<file path="config.mk">
export PLATFORM = asap7
export DESIGN_NAME = pocket_gamepad_encoder
export DESIGN_NICKNAME = d
export VERILOG_FILES = /design/src/rtl/pocket_pad_pkg.sv /design/src/rtl/pocket_pad_debounce.sv /design/src/rtl/pocket_gamepad_encoder.sv
export SDC_FILE = /design/constraint.sdc
export NUM_CORES = 1
export LEC_CHECK = 0
export ABC_AREA = 1
export ABC_CLOCK_PERIOD_IN_PS = 330
export BUFFER_PORTS_ARGS = -buffer_cell BUFx2_ASAP7_75t_R
export CORE_MARGIN = 1
export CORE_UTILIZATION = 50
export CORNER = TC
export DETAILED_ROUTE_END_ITERATION = 12
export GPL_ROUTABILITY_DRIVEN = 0
export PLACE_DENSITY = 0.73
export RECOVER_POWER = 50
export SETUP_SLACK_MARGIN = 15.0
export SYNTH_ARGS = -nofsm -noshare
export SYNTH_HDL_FRONTEND = slang
export SYNTH_SLANG_ARGS = --single-unit
</file>
<file path="constraint.sdc">
# times in ps, capacitances in fF
create_clock -name iCLK -period 330 [get_ports iCLK]
set_clock_uncertainty 10 [all_clocks]
set_input_delay 66 -clock iCLK [delete_from_list [all_inputs] [get_ports iCLK]]
set_output_delay 66 -clock iCLK [all_outputs]
set_load 0.5 [all_outputs]
</file>
<file path="src/rtl/pocket_pad_pkg.sv">
// Shared definitions for the Pocket 16-bit joypad key word.
// Used by both the transmit-side encoder and the gamepad-sync receiver.
package pocket_pad_pkg;

    localparam int KEYW_W = 16;

    localparam int PAD_U  = 0;
    localparam int PAD_D  = 1;
    localparam int PAD_L  = 2;
    localparam int PAD_R  = 3;
    localparam int BTN_A  = 4;
    localparam int BTN_B  = 5;
    localparam int BTN_X  = 6;
    localparam int BTN_Y  = 7;
    localparam int BTN_L1 = 8;
    localparam int BTN_R1 = 9;
    localparam int BTN_L2 = 10;
    localparam int BTN_R2 = 11;
    localparam int BTN_L3 = 12;
    localparam int BTN_R3 = 13;
    localparam int BTN_SE = 14;
    localparam int BTN_ST = 15;

    typedef enum logic {
        IDLE = 1'b0,
        PEND = 1'b1
    } hs_state_t;

endpackage

</file>
<file path="src/rtl/pocket_pad_debounce.sv">
// One key bit: 2-flop synchroniser followed by a stable-count debouncer.
// The debounced level moves only after DEBOUNCE_CYCLES consecutive differing samples.
module pocket_pad_debounce #(
    parameter int DEBOUNCE_CYCLES = 1000
) (
    input  logic i_clk,
    input  logic i_rst_n,
    input  logic i_raw,
    output logic o_level
);

    localparam logic [15:0] CNT_LAST = 16'(DEBOUNCE_CYCLES - 1);

    logic        r_sync1;
    logic        r_sync2;
    logic        r_level;
    logic [15:0] r_cnt;

    // Any sample that agrees with the debounced level restarts the count,
    // so the counter tops out at CNT_LAST and never wraps.
    always_ff @(posedge i_clk) begin
        if (!i_rst_n) begin
            r_sync1 <= 1'b0;
            r_sync2 <= 1'b0;
            r_level <= 1'b0;
            r_cnt   <= 16'd0;
        end else begin
            r_sync1 <= i_raw;
            r_sync2 <= r_sync1;
            if (r_sync2 == r_level) begin
                r_cnt <= 16'd0;
            end else if (r_cnt == CNT_LAST) begin
                r_level <= r_sync2;
                r_cnt   <= 16'd0;
            end else begin
                r_cnt <= r_cnt + 16'd1;
            end
        end
    end

    assign o_level = r_level;

endmodule

</file>
<file path="src/rtl/pocket_gamepad_encoder.sv">
// Transmit side of the Pocket joypad word: debounced key word, change detect,
// valid/ready delivery with latest-wins coalescing and a sticky overrun flag.
module pocket_gamepad_encoder
    import pocket_pad_pkg::*;
#(
    parameter int DEBOUNCE_CYCLES = 1000,
    parameter bit ACTIVE_LOW_IN   = 1'b1
) (
    input  logic        iCLK,
    input  logic        iRSTn,
    input  logic [15:0] iBTN,
    output logic [15:0] oJOY_LIVE,
    output logic [15:0] oJOY,
    output logic        oJOY_VALID,
    input  logic        iJOY_READY,
    output logic        oOVERRUN,
    output logic        oDBG_STATE
);

    // Handshake: a word moves when oJOY_VALID and iJOY_READY are both high at a
    // rising edge; oJOY is held stable while valid is high and ready is low.

    logic [KEYW_W-1:0] w_btn_hi;
    logic [KEYW_W-1:0] w_live;
    logic              w_dirty;
    logic              w_load;
    logic              w_set_ovr;
    hs_state_t         w_state_nxt;

    hs_state_t         r_state;
    logic [KEYW_W-1:0] r_joy;
    logic [KEYW_W-1:0] r_last;
    logic              r_ovr;

    assign w_btn_hi = ACTIVE_LOW_IN ? ~iBTN : iBTN;

    for (genvar g = 0; g < KEYW_W; g++) begin : g_bit
        pocket_pad_debounce #(
            .DEBOUNCE_CYCLES(DEBOUNCE_CYCLES)
        ) u_debounce (
            .i_clk  (iCLK),
            .i_rst_n(iRSTn),
            .i_raw  (w_btn_hi[g]),
            .o_level(w_live[g])
        );
    end

    assign w_dirty = (w_live != r_last);

    always_comb begin
        w_state_nxt = r_state;
        w_load      = 1'b0;
        w_set_ovr   = 1'b0;
        case (r_state)
            IDLE: begin
                if (w_dirty) begin
                    w_load      = 1'b1;
                    w_state_nxt = PEND;
                end
            end
            PEND: begin
                if (iJOY_READY) begin
                    // A change seen on the accept beat reloads with no bubble.
                    if (w_dirty) begin
                        w_load = 1'b1;
                    end else begin
                        w_state_nxt = IDLE;
                    end
                end else if (w_dirty) begin
                    w_set_ovr = 1'b1;
                end
            end
            default: w_state_nxt = IDLE;
        endcase
    end

    always_ff @(posedge iCLK) begin
        if (!iRSTn) begin
            r_state <= IDLE;
            r_joy   <= '0;
            r_last  <= '0;
            r_ovr   <= 1'b0;
        end else begin
            r_state <= w_state_nxt;
            if (w_load) begin
                r_joy  <= w_live;
                r_last <= w_live;
            end
            if (w_set_ovr) begin
                r_ovr <= 1'b1;
            end
        end
    end

    assign oJOY_LIVE  = w_live;
    assign oJOY       = r_joy;
    assign oJOY_VALID = (r_state == PEND);
    assign oOVERRUN   = r_ovr;
    assign oDBG_STATE = r_state;

endmodule
</file>
Word level (Yosys, flattened, before mapping) --
Index checks and enable logic that the tools add are counted.
Storage, ports and cells: memory bits (writable) 0, memories 0, memory bits (read-only) 0, flip-flop bits (word level) 322, input port bits 19, output and inout bits 35, latch bits 0
Cells by class: muxes and demuxes 7, divide/modulo/power cells 0, reductions and logical operators 32, shift-type cells 0, order comparisons 0, bitwise logic cells 19, equality and inequality tests 33, $add $sub $neg 16, multiply operators 0
Operator list (count):
- adder 16 x 1 -> 16 bit, second input constant | 16
- equality test 16 x 10 -> 1 bit, second input constant | 16
- OR reduction 3 bit | 16
- AND reduction 2 bit | 16
- inverter 1 bit | 18
- equality test 1 bit | 16
- != test 16 bit | 1
- inverter 16 bit | 1
- 2-to-1 mux 1 bit | 5
- case mux 1 bit (2 select lines) | 2

Depth between registers and ports, before layout --
Gate-level depths: netlist (run 1).
depth in word-level cells 4, mapped depth 9, mapped depth without buffers 9

Hierarchy --
From an unflattened synthesis (run 1), not the netlist that was laid out.
Second synthesis, totals: cell total of the unflattened synthesis 2087, area total of the unflattened synthesis 283.129 µm²
By module, submodules not included:
- pocket_pad_debounce (g_bit[0].u_debounce ...) | cells each 122, times used 15, area an instance 16.709 µm², seq. area each 5.540 µm²
- pocket_gamepad_encoder | cells each 146, times used 1, area an instance 17.627 µm², seq. area each 5.249 µm²
- pocket_pad_debounce (g_bit[9].u_debounce) | cells each 111, times used 1, area an instance 14.872 µm², seq. area each 5.540 µm²

Worst setup path before layout (run 1) --
No wires, ideal clock.
path kind flip-flop to flip-flop, start reg g_bit[2].u_debounce.r_cnt[0], end reg g_bit[2].u_debounce.r_cnt[7], slack 63.5 ps, period minus slack after synthesis 266.5 ps, required time 300.4 ps, stages on the path, launching flop included 9, setup time 19.6 ps, arrival 236.9 ps, path through DFFHQNx1 > NOR2x1 > NAND2x2 > NOR2x1 > NAND3x1 > NOR2x2 > NOR2x2 > BUFx6f > AND3x4
On the way: cells in the longest elaborated chain, start to end 2
Ends and longest elaborated chain:
- from (decl) | RTL line pocket_pad_debounce.sv:17 | logic [15:0] r_cnt;
- from (signal assigned) | RTL line pocket_pad_debounce.sv:36 | r_cnt <= r_cnt + 16'd1;
- parallel branches: the longest is 2 deep, another holds adder 16 x 1 -> 16 bit
Parallel ways; which one is timed is not known. A chain may end at the register's enable or synchronous reset.

Worst setup path in the final report (run 1) --
start reg g_bit[4].u_debounce.r_cnt[6], end reg g_bit[4].u_debounce.r_cnt[9]
On the way: cells in the longest elaborated chain, start to end 2
Ends and longest elaborated chain (RTL line):
- from (decl) | pocket_pad_debounce.sv:17
- from (signal assigned) | pocket_pad_debounce.sv:36
- parallel branches: the longest is 2 deep, another holds adder 16 x 1 -> 16 bit
Parallel ways; which one is timed is not known.

==> flow_metrics.env, run 1 <==
export IMPL_die_area_um2=570
export IMPL_synth_seq_cells=322
export IMPL_grt_use_m3_pct=15.6
export IMPL_synthFlopType="DFFHQNx1"
export IMPL_dp_cells=2007
export IMPL_worst_slew_pin_transition_ps=228
export IMPL_dp_hpwl_um=2580
export IMPL_r2r_start="g_bit[4].u_debounce.r_cnt[6]"
export IMPL_cts_buffer_depth=3
export IMPL_p_total_mw=2.52
export IMPL_initial_utilization_pct=50.8
export IMPL_synth_top_cell_by_area="DFFHQNx1"
export IMPL_viasPerCell=6.60
export IMPL_ir_drop_mv=7.28
export IMPL_row_count=80
export IMPL_grt_max_degree=39
export IMPL_drive_gt1_share_pct=24.0
export IMPL_grt_pass1_wl_um=5830
export IMPL_die_h_um=23.9
export IMPL_diodes=0
export IMPL_async_flop_share_pct=0
export IMPL_whs_path_depth=4
export IMPL_cp_arrival_ps=379
export IMPL_max_freq_mhz=3220
export IMPL_timing_setup_tns_ps=0
export IMPL_setup_viol=0
export IMPL_overflow=0
export IMPL_cap_violations=0
export IMPL_use_m2_pct=17.6
export IMPL_critPathRequiredTime_ps=399
export IMPL_cts_buffers=19
export IMPL_r2r_end="g_bit[4].u_debounce.r_cnt[9]"
export IMPL_final_nets=1920
export IMPL_reg2reg_depth=7
export IMPL_synth_top_cell_area_share_pct=39.3
export IMPL_seq_area_frac_synth_pct=39.3
export IMPL_synth_cells=1820
export IMPL_syn_num_nets=1839
export IMPL_worstSkewPairLatency_ps=90
export IMPL_synthTopCellsByArea="DFFHQNx1, NOR2x1, XOR2x2"
export IMPL_clock_sinks=322
export IMPL_power_density_nw_per_um2=9910
export IMPL_outcome="complete, no violations"
export IMPL_io_pins=54
export IMPL_port_buffers=53
export IMPL_path_clk_slew_ps=18
export IMPL_slew_viol_final=0
export IMPL_hold_violations=0
export IMPL_cts_tree="done"
export IMPL_setup_ws_ps=19.3
export IMPL_register_area_um2=93.9
export IMPL_die_w_um=23.9
export IMPL_dp_slack_ps=20.4
export IMPL_r2r_slack_ps=19
export IMPL_drt_pass1_iter_count=4
export IMPL_leakage_nw=221
export IMPL_drt_iter0_markers=218
export IMPL_antenna_left=0
export IMPL_yosysUniqueCellTypes=38
export IMPL_hp_start="iBTN[1]"
export IMPL_clockRootBuffer="BUFx8"
export IMPL_rsz0062_at_grt="no"
export IMPL_hold_path_end="g_bit[1].u_debounce.r_sync1"
export IMPL_crit_fanout=15
export IMPL_avgSynthCellArea_um2=0.131
export IMPL_htree_levels=1
export IMPL_m4_usage_pct=1.43
export IMPL_grt_usage_pct=7.40
export IMPL_fin_crit_sh_pct=94.1
export IMPL_wl_per_cell_um=1.65
export IMPL_crit_type="flop to flop"
export IMPL_routed_wl_um=3420
export IMPL_fill_cells=2345
export IMPL_grt_pass1_vias=13362
export IMPL_slew_headroom_pct=28.8
export IMPL_core_area_um2=471
export IMPL_final_cell_count_no_fill=2072
export IMPL_yosys_warnings=1
export IMPL_hold_class="primary input to flop"
export IMPL_grt_busiest_layer="M2"
export IMPL_syn_to_final_growth_pct=6.25
export IMPL_drc_errors=0
export IMPL_vias=13679
export IMPL_critPathLaunchType="flop"
export IMPL_layout_min_cycle_time_ps=311
export IMPL_multi_input_area_um2=127
export IMPL_crit_path_end_kind="flop"
export IMPL_synthesis_area_um2=239
==> stage by stage <==
stage,hold WS (ps),area [um2],utilization [%]
2_1_floorplan,38.9,239,-
3_3_place_gp,39.1,245,52.0
3_5_place_dp,39.2,245,52.0
4_1_cts,2.74,256,54.3
5_1_grt,3.09,254,53.9
6_report,8.09,254,53.9
==> logic make-up after synthesis <==
kind of cell | share of synthesized area [%]
and+or+nand+nor | 36.4
DFF | 39.3
buffers and inverters | 7.07
AOI/OAI and AO/OA | 11.2
xor gates and xnor gates | 6.13
==> repair_timing <==
item | CTS | global route
endpoints found under the hold margin | 17 | 0
hold buffers | 33 | 0
gates resized for setup | 0 | 0
setup buffers | 0 | 0
==> state kept, by name, summed over array words and instances, names as in the netlist <==
signal                    cells
oDBG_STATE                    1
g_bit.u_debounce.o_level     16
g_bit.u_debounce.r_sync2     16
r_last                       16
g_bit.u_debounce.r_sync1     16
g_bit.u_debounce.r_cnt      256
oOVERRUN                      1
==> synthesized netlist by cell type, types with 6 or more instances <==
cell type and n:
AND2x2 107, AND2x4 6, AND3x1 114, AND3x4 7, AND4x1 39, AO21x1 31
AOI211x1 8, AOI21x1 63, BUFx2 27, BUFx6f 15, DFFHQNx1 322, INVx1 268
INVx2 7, NAND2x1 118, NAND2x2 21, NAND3x1 37, NOR2x1 249, NOR2x2 43
NOR3x1 43, OA21x2 37, OAI21x1 91, OR2x2 11, OR3x1 20, OR4x1 22
XNOR2x2 13, XOR2x2 74
==> cell type report <==
type / count / share of cell area [%]
sequential: 322 / 36.9
clock inverter: 4 / 0.252
inverter: 277 / 4.80
tap: 160 / 1.84
timing repair buffer: 105 / 3.13
clock buffer: 28 / 3.01
multi-input combinational: 1176 / 50.0
==> how the worst max path moves through the flow <==
stage	from	end	slack [ps]	depth (start not counted)
6_report	g_bit[4].u_debounce.r_cnt[6]	g_bit[4].u_debounce.r_cnt[9]	19	7
5_1_grt	g_bit[4].u_debounce.r_cnt[6]	g_bit[4].u_debounce.r_cnt[9]	10	7
4_1_cts	g_bit[2].u_debounce.o_level	oJOY_LIVE[2]	27	2
3_5_place_dp	iRSTn	g_bit[14].u_debounce.r_cnt[15]	20	7
3_3_place_gp	iRSTn	g_bit[14].u_debounce.r_cnt[15]	22	7
2_1_floorplan	g_bit[2].u_debounce.r_cnt[0]	g_bit[2].u_debounce.r_cnt[7]	63	8
==> worst max-delay path, stage by stage (launching register included) <==
cell      delay, ps
DFFHQNx1         69
NOR2x2           19
AND3x1           32
INVx1            25
OR2x2            32
OAI21x1          12
BUFx2            66
NOR2x1           29
==> routing by layer <==
layer  routed length (um)  share of wire, %
M2                   1460                43
M6                      0                 0
M3                   1700                50
M4                    182               5.3
M5                     77               2.3
M7                      0                 0
==> cells in the final DEF (no fill, tap or decap), types with 16 or more instances in the layout <==
cell	Yosys	layout
OA21x2	37	37
NAND2x1	118	125
BUFx16f	0	16
INVx1	268	271
NOR2x1	249	257
AND3x1	114	116
AOI21x1	63	63
OR3x1	20	20
OR4x1	22	22
NOR3x1	43	43
XOR2x2	74	74
NAND3x1	37	39
DFFHQNx1	322	322
AND4x1	39	39
NOR2x2	43	35
BUFx2	27	97
AND2x2	107	107
OAI21x1	91	91
AO21x1	31	31
==> report_power, final <==
group          internal (mW)  leakage [nW]  switching, mW
Sequential              1.21          70.7         0.0212
Clock                  0.497          12.5          0.411
Combinational          0.176           138          0.205
No activity file was read; power rests on OpenSTA's default activity.
==> run 2, diff against run 1 <==
- ABC_AREA: 1 -> 0
==> run 2 against run 1 <==
Design area shrank 15%. Via count down 13%. Maximum frequency rose by 0.62%. Synthesized cell count fell by 24%. Die area fell by 17%. Register-to-register slack better by 2 ps. Total power is 1.9% lower. Hold slack gained 5.7 ps. First-iteration DRC count rose by 22%. Largest power group unchanged.
==> flow_metrics.env, run 2 <==
export IMPL_worst_slew_pin_transition_ps=144
export IMPL_overflow=0
export IMPL_hold_class="primary input to flop"
export IMPL_r2r_end="g_bit[5].u_debounce.r_cnt[15]"
export IMPL_yosysMostFrequentCell="DFFHQNx1"
export IMPL_avgSynthCellArea_um2=0.141
export IMPL_largest_reg_flops=256
export IMPL_clock_power_share_pct=37.5
export IMPL_seqPwrFrac_pct=50.9
export IMPL_die_h_um=21.7
export IMPL_cts_resized=0
export IMPL_grt_max_degree=21
export IMPL_reg2reg_depth=5
export IMPL_r2r_start="g_bit[5].u_debounce.r_cnt[3]"
export IMPL_worstSkewPairLatency_ps=98
export IMPL_cts_buffers=39
export IMPL_critPathRequiredTime_ps=402
export IMPL_synthTopCellsByArea="DFFHQNx1, AND3x1, NAND2x1"
export IMPL_cp_slowest_stage_delay_ps=63
export IMPL_synthFlopType="DFFHQNx1"
export IMPL_max_freq_mhz=3240
export IMPL_switching_power_mw=0.581
export IMPL_io_pins=54
export IMPL_final_util_pct=56.8
export IMPL_crit_fanout=5
export IMPL_htree_levels=2
export IMPL_synthesis_area_um2=195
export IMPL_endpoint="g_bit[5].u_debounce.r_cnt[15]"
export IMPL_row_count=72
export IMPL_leakage_nw=204
export IMPL_path_clk_slew_ps=15
export IMPL_die_area_um2=472
export IMPL_synth_top_cell_by_area="DFFHQNx1"
export IMPL_synth_common_cells="DFFHQNx1, AND3x1, NAND2x1, OR3x1"
export IMPL_outcome="complete, no violations"
export IMPL_cp_arrival_ps=381
export IMPL_p_int_mw=1.89
export IMPL_initial_utilization_pct=51.0
export IMPL_slew_viol_final=0
export IMPL_largest_register="g_bit.u_debounce.r_cnt"
export IMPL_drive_gt1_share_pct=30.4
export IMPL_seq_area_frac_synth_pct=48.2
export IMPL_clock_sinks=322
export IMPL_swShare_pct=23.5
export IMPL_dp_hpwl_um=2050
export IMPL_synth_cells=1382
export IMPL_async_flop_share_pct=0
export IMPL_crit_path_end_kind="flop"
export IMPL_yosysUniqueCellTypes=25
export IMPL_final_nets=1550
export IMPL_setup_viol=0
export IMPL_slew_headroom_pct=55.0
export IMPL_syn_num_nets=1401
export IMPL_path_cells="OR5x1, OR5x1, OR5x1, XOR2x2, AND2x4"
export IMPL_power_density_nw_per_um2=11400
export IMPL_path_common_cell="OR5x1"
export IMPL_port_buffers=53
export IMPL_layout_common_cells="DFFHQNx1, AND3x1, NAND2x1"
export IMPL_crit_type="flop to flop"
export IMPL_drt_pass1_iter_count=4
export IMPL_antenna_left=0
export IMPL_grt_usage_pct=7.50
export IMPL_vias=11939
export IMPL_cp_num_buf_inv=0
export IMPL_ir_drop_mv=3.77
export IMPL_routed_wl_um=2940
export IMPL_yosys_warnings=1
export IMPL_cts_tree="done"
export IMPL_hold_violations=0
export IMPL_synth_seq_cells=322
export IMPL_rsz0062_at_grt="no"
export IMPL_cts_buffer_depth=3
export IMPL_cap_violations=0
export IMPL_crit_slowest_cell="OR5x1"
export IMPL_crit_cells=5
export IMPL_clockRootBuffer="BUFx4"
export IMPL_drt_iter0_markers=265
export IMPL_wl_per_cell_um=1.73
export IMPL_r2r_slack_ps=21
export IMPL_syn_to_final_growth_pct=11.4
export IMPL_diodes=0
export IMPL_startpoint="g_bit[5].u_debounce.r_cnt[3]"
export IMPL_critPathTopFamily="simple AND/OR/NAND/NOR gates"
export IMPL_timing_setup_tns_ps=0
export IMPL_final_common_cell="DFFHQNx1"
export IMPL_grt_pass1_vias=11389
export IMPL_fin_crit_sh_pct=93.6
export IMPL_drc_errors=0
export IMPL_layout_min_cycle_time_ps=309
export IMPL_synth_top_cell_area_share_pct=48.2
export IMPL_viasPerCell=7.01
export IMPL_critPathLaunchType="flop"
export IMPL_core_area_um2=382
export IMPL_die_w_um=21.7
export IMPL_p_comb_share_pct=11.7
export IMPL_grt_pass1_wl_um=4950
## run 2: cell count changes in the layout (fill, tap and decap cells not counted), moves of 38 or more
| cell | change |
|---|---|
| AOI21x1 | -62 |
| OAI21x1 | -57 |
| NOR3x1 | -42 |
| OR2x2 | +58 |
| NOR2x1 | -218 |
| OR3x1 | +63 |
| NAND2x1 | +54 |
| AND3x1 | +101 |
| INVx1 | -199 |
| BUFx2 | +38 |
## run 2: through the flow
stage | area [um2] | power (mW) | std cells | hold WS [ps] | setup slack (ps)
after floorplan | 195 | 1.49 | 1382 | 38.9 | 12.5
after global placement | 204 | 1.58 | 1584 | 38.9 | 26.0
after detailed placement | 204 | 1.58 | 1584 | 39.2 | 23.3
after CTS | 217 | 2.49 | 1700 | 0.417 | 20.3
after global routing | 217 | 2.54 | 1702 | 6.88 | 16.2
final | 217 | 2.47 | 1702 | 13.8 | 21.2
## run 2: worst min path at each step
stage,slack [ps],depth (start not counted),from,endpoint
final,14,4,iJOY_READY,oDBG_STATE
after detailed placement,39,1,g_bit[12].u_debounce.r_sync1,g_bit[12].u_debounce.r_sync2
after global placement,39,1,g_bit[11].u_debounce.r_sync1,g_bit[11].u_debounce.r_sync2
after CTS,0.4,4,iBTN[5],g_bit[5].u_debounce.r_sync1
after floorplan,39,1,g_bit[9].u_debounce.r_sync1,g_bit[9].u_debounce.r_sync2
after global routing,7,4,iJOY_READY,oDBG_STATE
## run 2: what timing repair did
item,CTS,global route
hold buffers,48,1
setup buffers,0,1
setup endpoints to repair,0,1
hold endpoints to repair,17,1
## run 2: logic make-up (layout without fill, tap and decap cells)
logic type / Yosys count / count (layout) / share of synthesized area [%]
buffers and inverters: 125 / 301 / 3.62
XOR/XNOR: 82 / 82 / 6.75
flip-flops: 322 / 322 / 48.2
AND/OR/NAND/NOR: 779 / 779 / 36.3
AO/OA/AOI/OAI: 74 / 74 / 5.10
## run 2: power by group through the flow
stage | registers, mW | clock network, mW | logic, mW
floorplan | 1.29 | 0 | 0.198
global placement | 1.29 | 0 | 0.282
detailed placement | 1.29 | 0 | 0.282
CTS | 1.26 | 0.937 | 0.292
global route | 1.26 | 0.976 | 0.305
finish | 1.26 | 0.925 | 0.288
## run 2: final cells by class
type	instances	area, um2
inverters	72	3.15
flip-flops and latches	322	93.9
fillers	1858	165
repair buffers	161	12.3
well taps	144	4.20
multi-input cells	935	93.8
clock buffers	68	9.61
## run 2: layer usage
| layer | part of all wire [%] | wire [um] | up-vias | global-route usage (%) |
|---|---|---|---|---|
| M1 | - | - | 5044 | - |
| M2 | 43 | 1260 | 6456 | 17.9 |
| M3 | 48 | 1400 | 361 | 14.8 |
| M4 | 7.3 | 216 | 74 | 2.35 |
| M5 | 2.0 | 60 | 2 | 1.57 |
| M6 | 0 | 0 | 2 | 0 |
| M7 | 0.034 | 1 | - | 0 |
## run 2: worst reg2reg max path: cells and delay by family (launching register included)
kind             cells  stage delay (ps)
AND/OR/NAND/NOR      4              185
flip-flops           1               61
XOR/XNOR             1               38
